`src/rtl/apb2axi_rdata_drain_arbiter.sv`:
```
`default_nettype none
// ============================================================================
// apb2axi_rdata_drain_arbiter : round-robin lock-and-drain arbiter sharing one
// APB read-data drain port among the per-TAG read-word streams.
// Revision 1.0
// ============================================================================
module apb2axi_rdata_drain_arbiter #(
   parameter int TAG_NUM    = 8,
   parameter int APB_DATA_W = 32,
   parameter int MAX_WORDS  = 64,
   localparam int TAG_W     = $clog2(TAG_NUM),
   localparam int CNT_W     = $clog2(MAX_WORDS + 1)
) (
   input  logic                          pclk,
   input  logic                          presetn,
   input  logic [TAG_NUM-1:0]            tag_en,
   input  logic [TAG_NUM-1:0]            rdf_reg_data_vld,
   input  logic [TAG_NUM*APB_DATA_W-1:0] rdf_reg_data_out,
   input  logic [TAG_NUM-1:0]            rdf_reg_data_last,
   output logic [TAG_NUM-1:0]            rdf_reg_data_rdy,
   output logic                          drn_vld,
   output logic [APB_DATA_W-1:0]         drn_data,
   output logic [TAG_W-1:0]              drn_tag,
   output logic                          drn_last,
   input  logic                          drn_rdy,
   output logic                          drn_done_vld,
   output logic [TAG_W-1:0]              drn_done_tag,
   output logic [CNT_W-1:0]              drn_done_words,
   output logic                          drn_done_err
);

   localparam logic [0:0]       c_IDLE      = 1'b0;
   localparam logic [0:0]       c_LOCK      = 1'b1;
   localparam logic [TAG_W:0]   c_TAG_NUM   = (TAG_W+1)'(TAG_NUM);
   localparam logic [CNT_W-1:0] c_MAX_WORDS = CNT_W'(MAX_WORDS);

   logic [0:0]            r_state;
   logic [TAG_W-1:0]      r_gnt;
   logic [TAG_W-1:0]      r_rr_ptr;
   logic [CNT_W-1:0]      r_word_cnt;
   logic                  r_done_vld;
   logic [TAG_W-1:0]      r_done_tag;
   logic [CNT_W-1:0]      r_done_words;
   logic                  r_done_err;

   logic [TAG_NUM-1:0]    w_elig;
   logic                  w_any;
   logic [TAG_W-1:0]      w_pick;
   logic [TAG_W:0]        w_cand;
   logic                  w_lock;
   logic                  w_hs;
   logic                  w_release;
   logic [CNT_W-1:0]      w_cnt_nxt;
   logic [APB_DATA_W-1:0] w_words [TAG_NUM];

   for (genvar g = 0; g < TAG_NUM; g++) begin : g_unpack
      assign w_words[g] = rdf_reg_data_out[g*APB_DATA_W +: APB_DATA_W];
   end

   assign w_elig = rdf_reg_data_vld & tag_en;

   // Search starts one past the last owner and wraps, so the last owner ranks lowest.
   always_comb begin
      w_any  = 1'b0;
      w_pick = '0;
      w_cand = '0;
      for (int i = 1; i <= TAG_NUM; i++) begin
         w_cand = {1'b0, r_rr_ptr} + (TAG_W+1)'(i);
         if (w_cand >= c_TAG_NUM) begin
            w_cand = w_cand - c_TAG_NUM;
         end
         if (!w_any && w_elig[w_cand[TAG_W-1:0]]) begin
            w_any  = 1'b1;
            w_pick = w_cand[TAG_W-1:0];
         end
      end
   end

   assign w_lock   = (r_state == c_LOCK);
   assign drn_vld  = w_lock && rdf_reg_data_vld[r_gnt];
   assign drn_data = w_lock ? w_words[r_gnt] : '0;
   assign drn_last = w_lock && rdf_reg_data_last[r_gnt];
   assign drn_tag  = w_lock ? r_gnt : '0;

   for (genvar g = 0; g < TAG_NUM; g++) begin : g_rdy
      assign rdf_reg_data_rdy[g] = w_lock && drn_rdy && (r_gnt == TAG_W'(g));
   end

   assign w_hs      = drn_vld && drn_rdy;
   assign w_cnt_nxt = r_word_cnt + CNT_W'(1);
   // A genuine last word wins over the watchdog when both land on the same handshake.
   assign w_release = w_hs && (drn_last || (w_cnt_nxt == c_MAX_WORDS));

   always_ff @(posedge pclk or negedge presetn) begin
      if (!presetn) begin
         r_state      <= c_IDLE;
         r_gnt        <= '0;
         r_rr_ptr     <= TAG_W'(TAG_NUM - 1);
         r_word_cnt   <= '0;
         r_done_vld   <= 1'b0;
         r_done_tag   <= '0;
         r_done_words <= '0;
         r_done_err   <= 1'b0;
      end else begin
         r_done_vld <= 1'b0;
         case (r_state)
            c_IDLE: begin
               if (w_any) begin
                  r_gnt      <= w_pick;
                  r_word_cnt <= '0;
                  r_state    <= c_LOCK;
               end
            end
            c_LOCK: begin
               if (w_hs) begin
                  r_word_cnt <= w_cnt_nxt;
               end
               if (w_release) begin
                  r_state      <= c_IDLE;
                  r_rr_ptr     <= r_gnt;
                  r_done_vld   <= 1'b1;
                  r_done_tag   <= r_gnt;
                  r_done_words <= w_cnt_nxt;
                  r_done_err   <= !drn_last;
               end
            end
            default: r_state <= c_IDLE;
         endcase
      end
   end

   assign drn_done_vld   = r_done_vld;
   assign drn_done_tag   = r_done_tag;
   assign drn_done_words = r_done_words;
   assign drn_done_err   = r_done_err;

endmodule
`default_nettype wire

```
`config.mk`:
```
export PLATFORM = ihp-sg13g2
export DESIGN_NAME = apb2axi_rdata_drain_arbiter
export DESIGN_NICKNAME = d
export VERILOG_FILES = /design/src/rtl/apb2axi_rdata_drain_arbiter.sv
export SDC_FILE = /design/constraint.sdc
export NUM_CORES = 1
export LEC_CHECK = 0
export BUFFER_PORTS_ARGS = -buffer_cell sg13g2_buf_2
export CAP_MARGIN = 20
export CORE_UTILIZATION = 48
export DETAILED_ROUTE_END_ITERATION = 16
export PLACE_DENSITY_LB_ADDON = 0.12
export SYNTH_ARGS = -nofsm -noshare
export SYNTH_HDL_FRONTEND = slang
export SYNTH_SLANG_ARGS = --single-unit
```
`constraint.sdc`:
```
create_clock -name pclk -period 5 [get_ports pclk]
set_clock_uncertainty 0.05 [all_clocks]
set_input_delay 0.75 -clock pclk [delete_from_list [all_inputs] [get_ports pclk]]
set_output_delay 0.75 -clock pclk [all_outputs]
set_load 0.01 [all_outputs]
```
`ihp-sg13g2_excerpts/config.mk`:
```
# Excerpt of ihp-sg13g2/config.mk
# The design's config.mk overrides what is set with ?=.
export DONT_USE_CELLS += \
sg13g2_lgcp_1 \
sg13g2_sighold \
sg13g2_slgcp_1 \
sg13g2_dfrbp_2
export MIN_ROUTING_LAYER    ?= Metal2
export MAX_ROUTING_LAYER    ?= Metal5
```
`ihp-sg13g2_excerpts/tech.lef`:
```
# Excerpt of ihp-sg13g2/lef/sg13g2_tech.lef
LAYER Metal2
  TYPE ROUTING ;
  DIRECTION VERTICAL ;
  PITCH 0.48 ;
  WIDTH 0.20 ;
END Metal2
LAYER Metal3
  TYPE ROUTING ;
  DIRECTION HORIZONTAL ;
  PITCH 0.42 ;
  WIDTH 0.20 ;
END Metal3
LAYER Metal4
  TYPE ROUTING ;
  DIRECTION VERTICAL ;
  PITCH 0.48 ;
  WIDTH 0.20 ;
END Metal4
LAYER Metal5
  TYPE ROUTING ;
  DIRECTION HORIZONTAL ;
  PITCH 0.42 ;
  WIDTH 0.20 ;
END Metal5
# Excerpt of ihp-sg13g2/lef/sg13g2_stdcell.lef
SITE CoreSite
  CLASS CORE ;
  SIZE 0.48 BY 3.78 ;
END CoreSite
```
`ihp-sg13g2_excerpts/setRC.tcl`:
```
# Excerpt of ihp-sg13g2/setRC.tcl
# kohm/um and pF/um, for estimates until the routed wires are extracted.
set_layer_rc -layer Metal2 -resistance 2.53519E-03 -capacitance 1.69121E-04
set_layer_rc -layer Metal3 -resistance 1.54329E-03 -capacitance 1.82832E-04
set_layer_rc -layer Metal4 -resistance 6.31424E-04 -capacitance 1.66454E-04
set_layer_rc -layer Metal5 -resistance 6.84051E-04 -capacitance 8.57431E-05
set_wire_rc -signal -resistance 2.07259E-03 -capacitance 1.73072E-04
set_wire_rc -clock -resistance 2.48603E-03 -capacitance 1.44812E-04
```
`ihp-sg13g2_excerpts/cells.lib`:
```
/* Excerpt of the cell library that the flow read, with its values unchanged. It holds, for a
   selection of cell families, the type with the most total area after synthesis of the first run.
   Some cells of the worst setup path after layout of the first run are included. Some of that
   path's arcs have their delay table, with only the index points near the path's slews and loads.
   Of an arc's conditions, only those that set its delay on the path are kept. Further tables are
   examples, with their first few index points only. Other cells, attributes and tables are omitted.
   */
/* ihp-sg13g2/lib/sg13g2_stdcell_typ_1p20V_25C.lib */
library (sg13g2_stdcell_typ_1p20V_25C) {
  delay_model : table_lookup;
  capacitive_load_unit (1,pf);
  leakage_power_unit : "1pW";
  time_unit : "1ns";
  voltage_unit : "1V";
  nom_temperature : 25;
  nom_voltage : 1.2;
  operating_conditions (sg13g2_stdcell_typ_1p20V_25C) {
    process : 1;
    temperature : 25;
    voltage : 1.2;
  }
  power_lut_template (POWER_7x7ds1) {
    variable_1 : input_transition_time;
    variable_2 : total_output_net_capacitance;
  }
  lu_table_template (TIMING_DELAY_7x7ds1) {
    variable_1 : input_net_transition;
    variable_2 : total_output_net_capacitance;
  }
  power_lut_template (passive_POWER_7x1ds1) {
    variable_1 : input_transition_time;
  }
  cell (sg13g2_a21oi_1) {
    area : 9.072;
    pin (Y) {
      direction : "output";
      function : "!((A1*A2)+B1)";
      timing () {
        related_pin : "A2";
        timing_sense : negative_unate;
        timing_type : combinational;
        cell_fall (TIMING_DELAY_7x7ds1) {
          index_1 ("0.0186, 0.0966, 0.174");
          index_2 ("0.001, 0.0234, 0.039");
          values ( \
            "0.0437264, 0.138243, 0.202253", \
            "0.0725252, 0.175583, 0.240124", \
            "0.0914559, 0.207923, 0.275062" \
          );
        }
      }
    }
    pin (A1) {
      direction : "input";
      capacitance : 0.00301392;
      rise_capacitance : 0.00298592;
      fall_capacitance : 0.00304192;
    }
    pin (A2) {
      direction : "input";
      capacitance : 0.00304949;
      rise_capacitance : 0.00309582;
      fall_capacitance : 0.00300316;
    }
    pin (B1) {
      direction : "input";
      capacitance : 0.00287829;
      rise_capacitance : 0.0029488;
      fall_capacitance : 0.00280779;
    }
  }
  cell (sg13g2_buf_1) {
    area : 7.2576;
    pin (X) {
      direction : "output";
      function : "A";
      timing () {
        related_pin : "A";
        timing_sense : positive_unate;
        timing_type : combinational;
        cell_rise (TIMING_DELAY_7x7ds1) {
          index_1 ("0.0966, 0.174, 0.3294");
          index_2 ("0.039, 0.0648, 0.108");
          values ( \
            "0.192875, 0.26469, 0.385024", \
            "0.214343, 0.286279, 0.406452", \
            "0.246186, 0.317797, 0.437829" \
          );
        }
      }
    }
    pin (A) {
      direction : "input";
      capacitance : 0.00226339;
      rise_capacitance : 0.00229273;
      fall_capacitance : 0.00223405;
    }
  }
  cell (sg13g2_buf_2) {
    area : 9.072;
    pin (X) {
      direction : "output";
      function : "A";
      timing () {
        related_pin : "A";
        timing_sense : positive_unate;
        timing_type : combinational;
        cell_fall (TIMING_DELAY_7x7ds1) {
          index_1 ("0.0186, 0.0966");
          index_2 ("0.001, 0.0468");
          values ( \
            "0.0610477, 0.122568", \
            "0.0973287, 0.160149" \
          );
        }
      }
    }
    pin (A) {
      direction : "input";
      capacitance : 0.00261926;
      rise_capacitance : 0.002663;
      fall_capacitance : 0.00257552;
    }
  }
  cell (sg13g2_dfrbpq_1) {
    area : 48.9888;
    cell_leakage_power : 510.516;
    pin (Q) {
      direction : "output";
      function : "IQ";
      timing () {
        related_pin : "CLK";
        timing_sense : non_unate;
        timing_type : rising_edge;
        cell_rise (TIMING_DELAY_7x7ds1) {
          index_1 ("0.0186, 0.0966");
          index_2 ("0.0234, 0.039");
          values ( \
            "0.221556, 0.264872", \
            "0.259702, 0.303134" \
          );
        }
      }
    }
    pin (CLK) {
      direction : "input";
      capacitance : 0.00276968;
      rise_capacitance : 0.00296935;
      fall_capacitance : 0.00253673;
      internal_power () {
        rise_power (passive_POWER_7x1ds1) {
          index_1 ("0.0186, 0.0966");
          values ( \
            "0.0110468, 0.0106605" \
          );
        }
      }
    }
    pin (D) {
      direction : "input";
      capacitance : 0.00141962;
      rise_capacitance : 0.00140953;
      fall_capacitance : 0.00142972;
    }
    pin (RESET_B) {
      direction : "input";
      capacitance : 0.00508666;
      rise_capacitance : 0.00509659;
      fall_capacitance : 0.00507838;
    }
    ff (IQ,IQN) {
      clear : "RESET_B'";
      clocked_on : "CLK";
      next_state : "D";
    }
  }
  cell (sg13g2_mux4_1) {
    area : 38.1024;
    cell_leakage_power : 464.975;
    pin (X) {
      direction : "output";
      function : "(A0*(!S0*!S1))+(A1*(S0*!S1))+(A2*(!S0*S1))+(A3*(S0*S1))";
      timing () {
        related_pin : "S0";
        timing_sense : negative_unate;
        timing_type : combinational;
        when : "(A2 * !A3 * S1)";
        cell_fall (TIMING_DELAY_7x7ds1) {
          index_1 ("0.3294, 0.6408, 1.263");
          index_2 ("0.001, 0.0234");
          values ( \
            "0.296848, 0.377372", \
            "0.352369, 0.433161", \
            "0.432988, 0.514317" \
          );
        }
      }
      internal_power () {
        related_pin : "S1";
        rise_power (POWER_7x7ds1) {
          index_1 ("0.0186, 0.0966");
          index_2 ("0.001, 0.0234, 0.039");
          values ( \
            "0.00743647, 0.00773567, 0.00778137", \
            "0.00772987, 0.00809227, 0.00811607" \
          );
        }
      }
    }
    pin (A0) {
      direction : "input";
      capacitance : 0.0027824;
      rise_capacitance : 0.00282588;
      fall_capacitance : 0.00273892;
    }
    pin (A1) {
      direction : "input";
      capacitance : 0.00275974;
      rise_capacitance : 0.00280055;
      fall_capacitance : 0.00271894;
    }
    pin (A2) {
      direction : "input";
      capacitance : 0.00278105;
      rise_capacitance : 0.0028228;
      fall_capacitance : 0.0027393;
    }
    pin (A3) {
      direction : "input";
      capacitance : 0.00284281;
      rise_capacitance : 0.00288339;
      fall_capacitance : 0.00280222;
    }
    pin (S0) {
      direction : "input";
      capacitance : 0.00824878;
      rise_capacitance : 0.00983066;
      fall_capacitance : 0.0066669;
    }
    pin (S1) {
      direction : "input";
      capacitance : 0.00501805;
      rise_capacitance : 0.0050733;
      fall_capacitance : 0.0049628;
    }
  }
  cell (sg13g2_nand2_1) {
    area : 7.2576;
    cell_leakage_power : 81.2456;
    pin (Y) {
      direction : "output";
      function : "!(A*B)";
      timing () {
        related_pin : "B";
        timing_sense : negative_unate;
        timing_type : combinational;
        cell_rise (TIMING_DELAY_7x7ds1) {
          index_1 ("0.0186, 0.0966, 0.174");
          index_2 ("0.001, 0.0234");
          values ( \
            "0.0264791, 0.090237", \
            "0.0522366, 0.133473", \
            "0.0659379, 0.1681" \
          );
        }
      }
    }
    pin (A) {
      direction : "input";
      capacitance : 0.00288593;
      rise_capacitance : 0.00292764;
      fall_capacitance : 0.00284422;
    }
    pin (B) {
      direction : "input";
      capacitance : 0.00297812;
      rise_capacitance : 0.00309603;
      fall_capacitance : 0.0028602;
    }
  }
}
```
* The excerpt's cells in the synthesized netlist of the first run
Instances and area:
- mux4_1 | count 78, area 2972.0 um^2
- dfrbpq_1 | count 26, area 1273.7 um^2
- nand2_1 | count 94, area 682.2 um^2
- a21oi_1 | count 55, area 499.0 um^2
- buf_1 | count 34, area 246.8 um^2
- buf_2 | count 5, area 45.4 um^2
- types not in the excerpt (25) | count 173, area 1853.8 um^2
- total | count 465, area 7572.8 um^2

* Cell delays on the worst setup path of the routed design of the first run
Extracted parasitics: loads include the wires, and delays are computed at the effective capacitance, not at the whole load.
Start of the path: path kind register to output, launch clock arrival 0.1942 ns
Arcs:
- dfrbpq_1 | arc CLK -> Q, transitions rise -> rise, input wire delay 0.0000 ns, input transition 0.0468 ns, load 0.0302 pF, cell delay 0.2541 ns
- buf_1 | arc A -> X, transitions rise -> rise, input wire delay 0.0003 ns, input transition 0.1282 ns, load 0.0534 pF, cell delay 0.2413 ns
- buf_1 | arc A -> X, transitions rise -> rise, input wire delay 0.0008 ns, input transition 0.2220 ns, load 0.0770 pF, cell delay 0.3289 ns
- buf_1 | arc A -> X, transitions rise -> rise, input wire delay 0.0013 ns, input transition 0.3167 ns, load 0.0980 pF, cell delay 0.4066 ns
- mux4_1 | arc S0 -> X, transitions rise -> fall, input wire delay 0.0013 ns, input transition 0.4011 ns, load 0.0047 pF, cell delay 0.3230 ns
- nand2_1 | arc B -> Y, transitions fall -> rise, input wire delay 0.0000 ns, input transition 0.0504 ns, load 0.0059 pF, cell delay 0.0524 ns
- a21oi_1 | arc A2 -> Y, transitions rise -> fall, input wire delay 0.0001 ns, input transition 0.0605 ns, load 0.0060 pF, cell delay 0.0815 ns
- buf_2 | arc A -> X, transitions fall -> fall, input wire delay 0.0001 ns, input transition 0.0603 ns, load 0.0132 pF, cell delay 0.0969 ns
End of the path: data arrival time 1.9828 ns, data required time 4.2000 ns, slack 2.2172 ns

==> results of run 1 <==
worst max-delay path, delay by kind of cell (launching register included):
kind,cells,cell delay [ns]
DFF,1,0.25
and+or+nand+nor,1,0.05
AOI/OAI and AO/OA,1,0.08
buffers and inverters,4,1.08
muxes,1,0.32
worst min-delay path by stage:
stage	end	cells past startpoint	from
finish	drn_done_err$_DFFE_PN0P_	2	drn_done_err$_DFFE_PN0P_
global route	drn_done_err$_DFFE_PN0P_	2	drn_done_err$_DFFE_PN0P_
CTS	drn_done_err$_DFFE_PN0P_	2	drn_done_err$_DFFE_PN0P_
detailed placement	drn_done_err$_DFFE_PN0P_	2	drn_done_err$_DFFE_PN0P_
global placement	drn_done_err$_DFFE_PN0P_	2	drn_done_err$_DFFE_PN0P_
floorplan	drn_done_err$_DFFE_PN0P_	2	drn_done_err$_DFFE_PN0P_
through the flow:
stage                       util  cells  total power [W]  hold slack (ns)
after floorplan                -    465         0.001765           0.2382
after global placement    0.6956    808         0.002247           0.2293
after detailed placement  0.6956    808         0.002288           0.2322
after CTS                 0.7011    815         0.002374           0.2451
after global routing      0.7011    815         0.002540           0.2580
final                     0.7011    815         0.002389           0.2522
logic make-up (layout without fill, tap and decap cells):
| kind of cell | count (synthesis) | after routing | synth area share |
|---|---|---|---|
| buffers and inverters | 59 | 409 | 0.07380 |
| XOR/XNOR | 6 | 6 | 0.01150 |
| AO/OA/AOI/OAI | 106 | 106 | 0.1406 |
| AND/OR/NAND/NOR | 180 | 180 | 0.1895 |
| flip-flops | 26 | 26 | 0.1682 |
| multiplexers | 88 | 88 | 0.4164 |
sequential cells by signal (all words and copies together) (netlist names):
| register | flops |
|---|---|
| r_rr_ptr | 3 |
| r_gnt | 3 |
| drn_done_tag | 3 |
| drn_done_err | 1 |
| r_word_cnt | 7 |
| r_state | 1 |
| drn_done_vld | 1 |
| drn_done_words | 7 |
final cells by class:
class                   instances  area share
clock buffers                   5    0.006831
flip-flops and latches         26      0.1199
inverters                      10    0.006318
multi-input cells             380      0.5403
repair buffers                392      0.3256
clock inverters                 2    0.001025
where the power goes:
| part | switching (W) | internal [W] |
|---|---|---|
| registers | 0.0000596 | 0.000392 |
| clock network | 0.0000442 | 0.0000382 |
| logic | 0.000877 | 0.000977 |
layer usage:
metal,share of wire,wire length (um),track usage,vias to the layer above
Metal2,0.49,15170,0.3837,2583
Metal5,0,0,0,-
Metal1,-,-,-,2558
Metal4,0.062,1910,0.01367,0
Metal3,0.45,13800,0.2408,250
layout by cell type (no fill, tap or decap), types with 14 or more instances in the layout:
| cell type | synthesis | final |
|---|---|---|
| sg13g2_a21oi_1 | 55 | 55 |
| sg13g2_a22oi_1 | 14 | 14 |
| sg13g2_and2_1 | 15 | 15 |
| sg13g2_buf_1 | 34 | 53 |
| sg13g2_buf_2 | 5 | 339 |
| sg13g2_dfrbpq_1 | 26 | 26 |
| sg13g2_mux4_1 | 78 | 78 |
| sg13g2_nand2_1 | 94 | 94 |
| sg13g2_nand3_1 | 18 | 18 |
| sg13g2_nor2_1 | 25 | 25 |
| sg13g2_o21ai_1 | 20 | 20 |
==> run summary, run 1 <==
The depth of the CTS H-tree came out at 2. The detailed router placed 5,391 vias in this run. After layout, the worst setup slack is 2.217 ns.

The number of warnings printed during yosys synthesis is 1. The layout-stage area growth over the synthesis result came out at 40.30%. After clock tree synthesis, the clock-pin slew on the worst setup and hold paths is 0.05 ns.

The largest net degree at the start of global routing came out at 9. The footprint of the flip-flops and latches came out at 1274 sq um. The nature of the critical path startpoint is a flip-flop. The worst IR drop on VDD is 5.105 mV. Synthesis inferred 26 register bits. The worst-path cell with the longest stage delay is sg13g2_buf_1. Setup repair after global routing left no endpoint under its margin.

In this run the critical register-to-register path is captured at drn_done_words[2]$_DFFE_PN0P_. The worst register-to-register path has a depth of 11. Row generation in the floorplan step produced 32 rows. In this run, the number of DRC markers left after iteration 0 of detailed routing was 363.

The maximum fanout count along the critical path came out at 8. The peak clock frequency supported by timing is 359.4 MHz. Summing all multi-input logic gate instances after layout gives 5741 sq um. The half-perimeter wire length after placement is 27,400 um.

The summed area of non-filler cells in the final layout is 10,630 sq um. The most critical setup path has its startpoint at r_gnt[0]$_DFFE_PN0P_. For the finished layout, the period the worst path requires is 2.783 ns. Of all cell types, the one taking the most synthesized area is sg13g2_mux4_1.

The cell that appears most often on the critical path is sg13g2_buf_1. The insertion delay to the later sink of the worst-skew pair is 0.20 ns. The wire length of the first global-routing pass is 44,190 um. The count of final max-slew check failures came out at 0. The power density of the placed cells is 224.8 nW/um^2.

The number of hold-repair buffers added at the cts stage is 0. The proportion of netlist area held by the largest area contributor is 0.3925. The final clock period utilization by the worst path is 0.5566. The max-fanout violation count came out at 0.

In this run the register-to-register setup slack is 2.75 ns. The fraction of layout cells with a size suffix above 1 came out at 0.4319. The routed wire length per instance is 37.90 um. The number of buffers inserted by post-CTS setup repair is 0. Following the worst setup path forward leads to its endpoint at drn_data[12]. The remaining number of nets flagged by the antenna check after routing came out at 0. The placed instances occupy a cell area of 10,540 sq um. The pre-CTS worst setup slack came out at 2.441 ns. The repair_antennas step left the layout with diodes totalling 0. The launching point of the worst reg2reg path is r_gnt[0]$_DFFE_PN0P_. The number of antenna violations at the first check in global routing is 0. The worst slew slack as a fraction of its limit is 0.8400. The initial standard-cell utilization of the core is 0.4998. After detailed routing, the total wire length is 30,890 um. In the routed design, unresolved DRC markers number 0. The mean instance size in the synthesized netlist came out at 16.29 sq um. Ranked by total cell area, the synthesized netlist is headed by sg13g2_mux4_1 39%, sg13g2_dfrbpq_1 17%, sg13g2_nand2_1 9.0%.

Buffers inserted during clock tree synthesis total 5. The sequential fraction of the synthesis area is 0.1682. The die covers 25,800 sq um. At the end of the flow, the number of nets in the layout was 1,098. The via count of the first global-routing pass is 5,397. For this design the static power due to leakage is 357.3 nW. For this run, the leading register cell type out of synthesis is sg13g2_dfrbpq_1. After detailed routing, the number of vias per cell comes to 6.615. The setup total negative slack came out at 0 ns.

The number of cells produced by synthesis is 465. Post-CTS repair changed the size of 0 cells. The final hold violation count came out at 0. The number of buffers inserted by port buffering came out at 339. The well tap count is 0. Counting every net in the synthesized netlist gives 748.

From left edge to right edge, the die measures 160.6 um. The placeable core area is 15,150 sq um. Fill cells in the final layout number 757. The number of top-level pins came out at 340.

In this run, distinct cell masters in the synthesized netlist total 31. The flow ran to the end, and the final reports show no timing, DRC or antenna violations. Sorting the synthesized cells by how often they occur yields 94 x sg13g2_nand2_1, 78 x sg13g2_mux4_1, 55 x sg13g2_a21oi_1. By startpoint and endpoint, the worst setup path is classified as reg -> out. The die height came out at 160.6 um. The weighted congestion reported at the end of routability-driven placement came out at 0.6920. The tree is rooted in a sg13g2_buf_4. The number of iterations in the first detailed-routing pass is 5.

sg13g2_nand2_1 is the most common cell in the netlist. The synthesized netlist occupies a cell area of 7573 sq um. The transition time at the pin with the least slew margin came out at 0.4011 ns. The clock tree from TritonCTS is done. The min-delay analysis places its worst path in the category reg -> reg. The data arrival time of the worst path came out at 1.98 ns.

The global-route usage over all layers came out at 0.1550. The maximum count of clock buffers along a single path is 2. The number of max-cap violations is 0. The critical path data required time is 4.20 ns. Setup violations remaining at the end of the flow were counted as 0. In this design, the stage delay of the slowest critical-path cell is 0.41 ns. Summed over all layers, the global routing overflow is 0. The worst setup path is captured at an output port. The clock drives 26 sinks. The critical path goes through buf_1, buf_1, buf_1, mux4_1, nand2_1, a21oi_1, buf_2.
Power figures use the tool's default switching activity.
==> run 2: changes to the inputs <==
--- a/config.mk
+++ b/config.mk
@@ -7,7 +7,7 @@
 export LEC_CHECK = 0
 export BUFFER_PORTS_ARGS = -buffer_cell sg13g2_buf_2
 export CAP_MARGIN = 20
-export CORE_UTILIZATION = 48
+export CORE_UTILIZATION = 45
 export DETAILED_ROUTE_END_ITERATION = 16
 export PLACE_DENSITY_LB_ADDON = 0.12
 export SYNTH_ARGS = -nofsm -noshare
==> constraint.sdc (replaced) <==
create_clock -name pclk -period 2.6 [get_ports pclk]
set_clock_uncertainty 0.05 [all_clocks]
set_input_delay 0.39 -clock pclk [delete_from_list [all_inputs] [get_ports pclk]]
set_output_delay 0.39 -clock pclk [all_outputs]
set_load 0.01 [all_outputs]
==> run summary, run 2 (synthesized netlist as in run 1, its figures left out) <==
The final-stage net count is 1,100 (+0.18%). The combinational fraction of design power came to 0.776 (about the same). The data arrival time of the worst path was 1.78 ns (-0.20 ns). The net switching share of the total power came out at 0.4083 (-0.002116). The number of placed cells counting well taps was 810 (+0.25%). The post-CTS resize count came out at 0 (unchanged). The well tap count came out at 0 (unchanged).

Leaving out fill and tap cells, the most frequent cell in the layout is sg13g2_buf_2. The remaining number of nets flagged by the antenna check after routing is 0 (unchanged). The worst setup path is captured at an output port. The number of clock sinks is 26 (unchanged). The largest net degree at the start of global routing is 9 (unchanged). The final antenna diode count is 0 (unchanged). The number of iterations in the first detailed-routing pass is 4 (-1). The die area was 27,140 sq um (+5.2%).

The iteration-0 DRC count of the detailed router is 361 (-0.55%). The layout-stage area growth over the synthesis result is 40.54%. The detailed-routed wire length on Metal4 came to 1635 um (-14%). The die height was 164.7 um (+2.6%). The stage delay of the slowest cell on the critical path came out at 0.32 ns (-0.09 ns). The static leakage power came to 418.5 nW (+17%). The final clock period utilization by the worst path came out at 0.8543. The depth of the CTS H-tree came to 2 (unchanged). The minimum clock period is 2.221 ns.

The fraction of layout cells with a size suffix above 1 is 0.4333 (+0.001391). The portion of total power attributed to the clock network came out at 0.033 (-0.002). The total net switching power came out at 0.001872 W (+91%). The insertion delay to the later sink of the worst-skew pair came out at 0.19 ns (about the same). The remaining global-route overflow came out at 0 (unchanged).

The global-route usage over all layers came out at 0.1438 (-0.01123). Grouping stages by cell kind, the critical path spends the most delay in buffers and inverters. The weighted congestion reported at the end of routability-driven placement is 0.6280 (-9.2%). The worst IR drop on VDD is 4.783 mV (-6.3%).

The number of max-cap violations came out at 0 (unchanged). The number of antenna violations at the first check in global routing is 0 (unchanged). The half-perimeter wire length after placement came to 26,870 um (-1.9%). The final-report setup violation count is 0 (unchanged).

The internal power was 0.002713 W (+93%). The final hold violation count is 0 (unchanged). The power density of the placed cells is 430.8 nW/um^2 (+92%). The critical path is of the reg -> out type. The Metal2 track demand over resource in global routing is 0.3537 (-0.03001). The floorplan row count came out at 33 (+3.1%). The maximum fanout count along the critical path is 8 (unchanged).

The number of top-level pins came out at 340 (unchanged). The horizontal extent of the die came to 164.7 um (+2.6%). The via count of the first global-routing pass came out at 5,418 (+0.39%). The wire length of the first global-routing pass is 42,600 um (-3.6%).

The fraction of Metal3 tracks used by global routing is 0.2258 (-0.01495). The peak clock frequency supported by timing is 450.2 MHz. The flow ran to the end, and the final reports show no timing, DRC or antenna violations.

The clock buffer count from CTS came out at 5 (unchanged). The count of final max-slew check failures was 0 (unchanged). In the layout the commonest cells are 341 x sg13g2_buf_2, 94 x sg13g2_nand2_1, 78 x sg13g2_mux4_1, 55 x sg13g2_a21oi_1, 53 x sg13g2_buf_1. The sequential group share of total power came to 0.191 (+0.002). TritonCTS built the clock tree.

The worst hold-check path type is reg -> reg. The setup total negative slack came out at 0 ns (unchanged). The maximum count of clock buffers along a single path is 2 (unchanged). The Metal4 track utilization from global routing is 0.009971 (-0.003696). The length of routed wiring on Metal2 came out at 14,900 um (-1.8%). The routed wire length per instance came out at 36.68 um (-3.2%). Setup repair after global routing left no endpoint under its margin. The post-route non-filler standard cell count came out at 817 (+0.25%). The global routing stage identified its most utilized layer as Metal2. The number of buffers inserted by port buffering came out at 339 (unchanged). The max-fanout violation count is 0 (unchanged).

The total routed wirelength came out at 29,970 um (-3.0%). The cell chosen for the clock root is sg13g2_buf_4. The number of buffers inserted by post-CTS setup repair came out at 0 (unchanged). The largest individual stage delay along the critical path comes from the cell sg13g2_dfrbpq_1. The total buffers and inverters traversed by the critical path came to 4 (unchanged). The critical path data required time came out at 2.16 ns (-2.04 ns). The nature of the critical path startpoint is a flip-flop. The placeable core area came out at 16,110 sq um (+6.3%).

The amount of wire on Metal3 after detailed routing is 13,390 um (-3.0%). The transition time at the pin with the least slew margin came out at 0.4037 ns (+0.002655 ns). The number of hold-repair buffers added at the cts stage was 0 (unchanged).

The critical path goes through buf_2, buf_1, buf_1, mux4_1, nand2_1, a21oi_1, buf_2. The initial standard-cell utilization of the core came out at 0.4702 (-0.02956). The via count is 5,328 (-1.2%). The clock edge transition at the registers on the reported setup and hold paths came to 0.05 ns (about the same).

The residual DRC count is 0 (unchanged). The mean number of vias per cell is 6.521 (-1.4%). The overall power after layout is 0.004585 W (+92%).

The worst slew slack as a fraction of its limit came out at 0.8390 (-0.001058).
[run 2: final cells by class]
cell class / count / area, sq um
Sequential cell: 26 / 1274
Timing Repair Buffer: 394 / 3478
Inverter: 10 / 67.13
Fill cell: 812 / 5463
Multi-Input combinational cell: 380 / 5741
Clock inverter: 2 / 10.89
Clock buffer: 5 / 72.58
[run 2: routing by layer]
| layer | vias to the layer above | share of wire |
|---|---|---|
| Metal5 | - | 0.0015 |
| Metal4 | 5 | 0.055 |
| Metal3 | 187 | 0.45 |
| Metal2 | 2585 | 0.50 |
| Metal1 | 2551 | - |
[run 2: worst paths after layout]
| path | slack [ns] | to | depth (start not counted) | start |
|---|---|---|---|---|
| setup / recovery | 0.38 | drn_data[17] | 7 | r_gnt[0]$_DFFE_PN0P_ |
| hold / removal | 0.25 | drn_done_err$_DFFE_PN0P_ | 2 | drn_done_err$_DFFE_PN0P_ |
| setup reg to reg | 0.44 | r_word_cnt[0]$_DFFE_PN0P_ | 8 | r_rr_ptr[1]$_DFFE_PN1P_ |
| hold reg to reg | 0.25 | drn_done_err$_DFFE_PN0P_ | 2 | drn_done_err$_DFFE_PN0P_ |
| max in group asynchronous | 1.61 | r_word_cnt[0]$_DFFE_PN0P_ | 3 | presetn |
| min in group asynchronous | 0.37 | drn_done_tag[1]$_DFFE_PN0P_ | 1 | presetn |
[run 2: stage by stage]
stage	setup slack [ns]	hold slack [ns]	utilization	instance area (sq um)
floorplan	0.7722	0.2382	-	7573
global placement	0.5836	0.2319	0.6556	10560
detailed placement	0.4883	0.2358	0.6556	10560
CTS	0.3997	0.2500	0.6608	10640
global route	0.2623	0.2645	0.6608	10640
finish	0.3788	0.2494	0.6608	10640
[run 2: power groups by stage]
stage / Sequential, W / Combinational [W] / Clock (W)
after detailed placement: 0.000882 / 0.00353 / 0
after global routing: 0.000893 / 0.00382 / 0.000169
final: 0.000875 / 0.00356 / 0.000152
after global placement: 0.000879 / 0.00349 / 0
after CTS: 0.000876 / 0.00354 / 0.000158
after floorplan: 0.000819 / 0.00257 / 0
[run 2: worst register-to-register path, stage delays in order (launching register included)]
cell and delay (ns):
sg13g2_dfrbpq_1 0.30, sg13g2_buf_1 0.19, sg13g2_nor2_2 0.10, sg13g2_a221oi_1 0.21, sg13g2_nand4_1 0.26, sg13g2_a221oi_1 0.24, sg13g2_nand4_1 0.29, sg13g2_a21oi_2 0.24
sg13g2_a21o_1 0.16
==> run 3: changes to the inputs <==
--- a/config.mk
+++ b/config.mk
@@ -7,8 +7,11 @@
 export LEC_CHECK = 0
 export BUFFER_PORTS_ARGS = -buffer_cell sg13g2_buf_2
 export CAP_MARGIN = 20
-export CORE_UTILIZATION = 45
+export CELL_PAD_IN_SITES_DETAIL_PLACEMENT = 1
+export CELL_PAD_IN_SITES_GLOBAL_PLACEMENT = 1
+export CORE_UTILIZATION = 33
 export DETAILED_ROUTE_END_ITERATION = 16
+export HOLD_SLACK_MARGIN = 0.02
 export PLACE_DENSITY_LB_ADDON = 0.12
 export SYNTH_ARGS = -nofsm -noshare
 export SYNTH_HDL_FRONTEND = slang
==> run summary, run 3 (synthesized netlist as in run 1, its figures left out) <==
The flow ran to the end, and the final reports show no timing, DRC or antenna violations. In the layout the commonest cells are 343 x sg13g2_buf_2, 94 x sg13g2_nand2_1, 78 x sg13g2_mux4_1, 55 x sg13g2_a21oi_1, 52 x sg13g2_buf_1. The number of hold-repair buffers added at the cts stage came out at 0 (unchanged).

The critical path data required time came to 2.16 ns (about the same). The fraction of Metal3 tracks used by global routing came to 0.1875 (-0.03835). The worst hold-check path type is reg -> reg. The tree is rooted in a sg13g2_buf_8. The worst IR drop on VDD was 11.04 mV (+130%). The maximum fanout count along the critical path is 8 (unchanged). The worst setup path is launched from a flip-flop. For this design, the slowest cell found on the critical path is sg13g2_buf_1. The die height is 186.5 um (+13%). The fraction of layout cells with a size suffix above 1 came out at 0.4352 (+0.001915).

The Metal4 track utilization from global routing came out at 0.003090 (-0.006882). The transition time at the pin with the least slew margin came out at 0.3935 ns (-0.01024 ns). The die area came out at 34,780 sq um (+28%). The worst setup path is of the reg -> out kind. The remaining global-route overflow came out at 0 (unchanged). The weighted congestion reported at the end of routability-driven placement came out at 0.6462 (+2.9%). The depth of the CTS H-tree came to 2 (unchanged).

The data arrival time of the worst path came out at 1.86 ns (+0.08 ns). The slack of the critical path is 0.3021 ns (-0.07667 ns). The count of final max-slew check failures is 0 (unchanged). The mean number of vias per cell is 6.359 (-2.5%). The final antenna diode count was 0 (unchanged). The via count of the first global-routing pass came out at 5,574 (+2.9%).

The number of buffers inserted by post-CTS setup repair was 0 (unchanged). The post-route non-filler standard cell count is 818 (+0.12%). The horizontal extent of the die is 186.5 um (+13%). Walking the worst path, the cells encountered are buf_2, buf_2, buf_1, mux4_1, nand2_1, a21oi_1, buf_2. The largest net degree at the start of global routing is 9 (unchanged).

The final-stage net count came out at 1,101 (+0.091%). The number of placed cells counting well taps came out at 811 (+0.12%). The number of antenna violations at the first check in global routing is 0 (unchanged). The pre-CTS worst setup slack came to 0.4275 ns (-0.06081 ns). The setup total negative slack is 0 ns (unchanged). The clock buffer count from CTS was 5 (unchanged). The residual DRC count came out at 0 (unchanged). The wire length of the first global-routing pass came out at 46,240 um (+8.5%).

The final hold violation count came out at 0 (unchanged). The final clock period utilization by the worst path is 0.8838 (+0.02949). The static leakage power is 712.5 nW (+70%).

The power density of the placed cells came out at 446.5 nW/um^2 (+3.6%). The initial standard-cell utilization of the core came to 0.3398 (-0.1304). The max-fanout violation count is 0 (unchanged). The peak clock frequency supported by timing is 435.2 MHz (-3.3%).

The placeable core area was 22,290 sq um (+38%). The well tap count came to 0 (unchanged). The post-CTS resize count came to 0 (unchanged). The minimum clock period is 2.298 ns (+0.07667 ns). The number of top-level pins came out at 340 (unchanged). The total routed wirelength is 33,500 um (+12%). The stage delay of the slowest cell on the critical path is 0.38 ns (+0.06 ns). The worst slew slack as a fraction of its limit is 0.8431 (+0.004084). The layout-stage area growth over the synthesis result is 41.28%. The number of max-cap violations was 0 (unchanged). The iteration-0 DRC count of the detailed router is 329 (-8.9%). The Metal2 track demand over resource in global routing was 0.3142 (-0.03949). The insertion delay to the later sink of the worst-skew pair came out at 0.14 ns (-0.05 ns). The routed wire length per instance is 40.96 um (+12%). The remaining number of nets flagged by the antenna check after routing came out at 0 (unchanged). TritonCTS built the clock tree. The half-perimeter wire length after placement came to 29,880 um (+11%).

STA classifies the critical path endpoint as an output port. The number of buffers inserted by port buffering was 339 (unchanged). The number of iterations in the first detailed-routing pass is 4 (unchanged).

The via count came out at 5,202 (-2.4%). The clock edge transition at the registers on the reported setup and hold paths came to 0.03 ns (-0.02 ns). Setup repair after global routing left no endpoint under its margin.

The dominant delay contributor by cell family on the critical path is buffers and inverters. The library cell used most frequently in the layout, excluding fill and tap cells, is sg13g2_buf_2. The final-report setup violation count came out at 0 (unchanged). The global-route usage over all layers came out at 0.1229 (-0.02090). The maximum count of clock buffers along a single path came out at 2 (unchanged). The total buffers and inverters traversed by the critical path came to 4 (unchanged). The floorplan row count came out at 39 (+18%). After global routing, the most crowded layer is Metal2. The cell that appears most often on the critical path is sg13g2_buf_2. The number of clock sinks came out at 26 (unchanged).
==> run 3: layout make-up <==
type | count | area (sq um)
clock buffer | 5 | 117.9
timing repair buffer | 395 | 3489
fill | 1647 | 11590
clock inverter | 2 | 10.89
multi-input combinational | 380 | 5741
sequential | 26 | 1274
inverter | 10 | 67.13
==> run 3: report_power, final <==
| part | switching [W] | internal [W] |
|---|---|---|
| sequential | 0.000110 | 0.000757 |
| clock | 0.000102 | 0.000144 |
| combinational | 0.00177 | 0.00189 |
==> run 3: path summary, 6_finish.rpt <==
path,end,cells past startpoint,startpoint,slack (ns)
setup / recovery,drn_data[21],7,r_gnt[0]$_DFFE_PN0P_,0.30
hold / removal,drn_done_words[5]$_DFFE_PN0P_,2,drn_done_words[5]$_DFFE_PN0P_,0.25
setup reg to reg,r_word_cnt[1]$_DFFE_PN0P_,10,r_rr_ptr[0]$_DFFE_PN1P_,0.47
hold reg to reg,drn_done_words[5]$_DFFE_PN0P_,2,drn_done_words[5]$_DFFE_PN0P_,0.25
max in group asynchronous,r_rr_ptr[0]$_DFFE_PN1P_,3,presetn,1.52
min in group asynchronous,drn_done_words[1]$_DFFE_PN0P_,1,presetn,0.44
==> run 3: stage by stage <==
step	hold slack, ns	instance area, sq um	total power [W]	util
detailed placement	0.2446	10570	0.004540	0.4742
floorplan	0.2382	7573	0.003394	-
global route	0.2748	10700	0.005083	0.4800
CTS	0.2534	10700	0.004794	0.4800
global placement	0.2414	10570	0.004477	0.4742
finish	0.2526	10700	0.004777	0.4800
==> run 3: routing by layer <==
layer	vias up	routed length (um)
Metal1	2557	-
Metal2	2550	18220
Metal3	95	14480
Metal4	0	803
Metal5	-	0
==> run 3: tightest hold or removal path: cells and delay by family (launching register included) <==
family	cells	cell delay [ns]
AO/OA/AOI/OAI	1	0.03
AND/OR/NAND/NOR	1	0.06
flip-flops	1	0.18
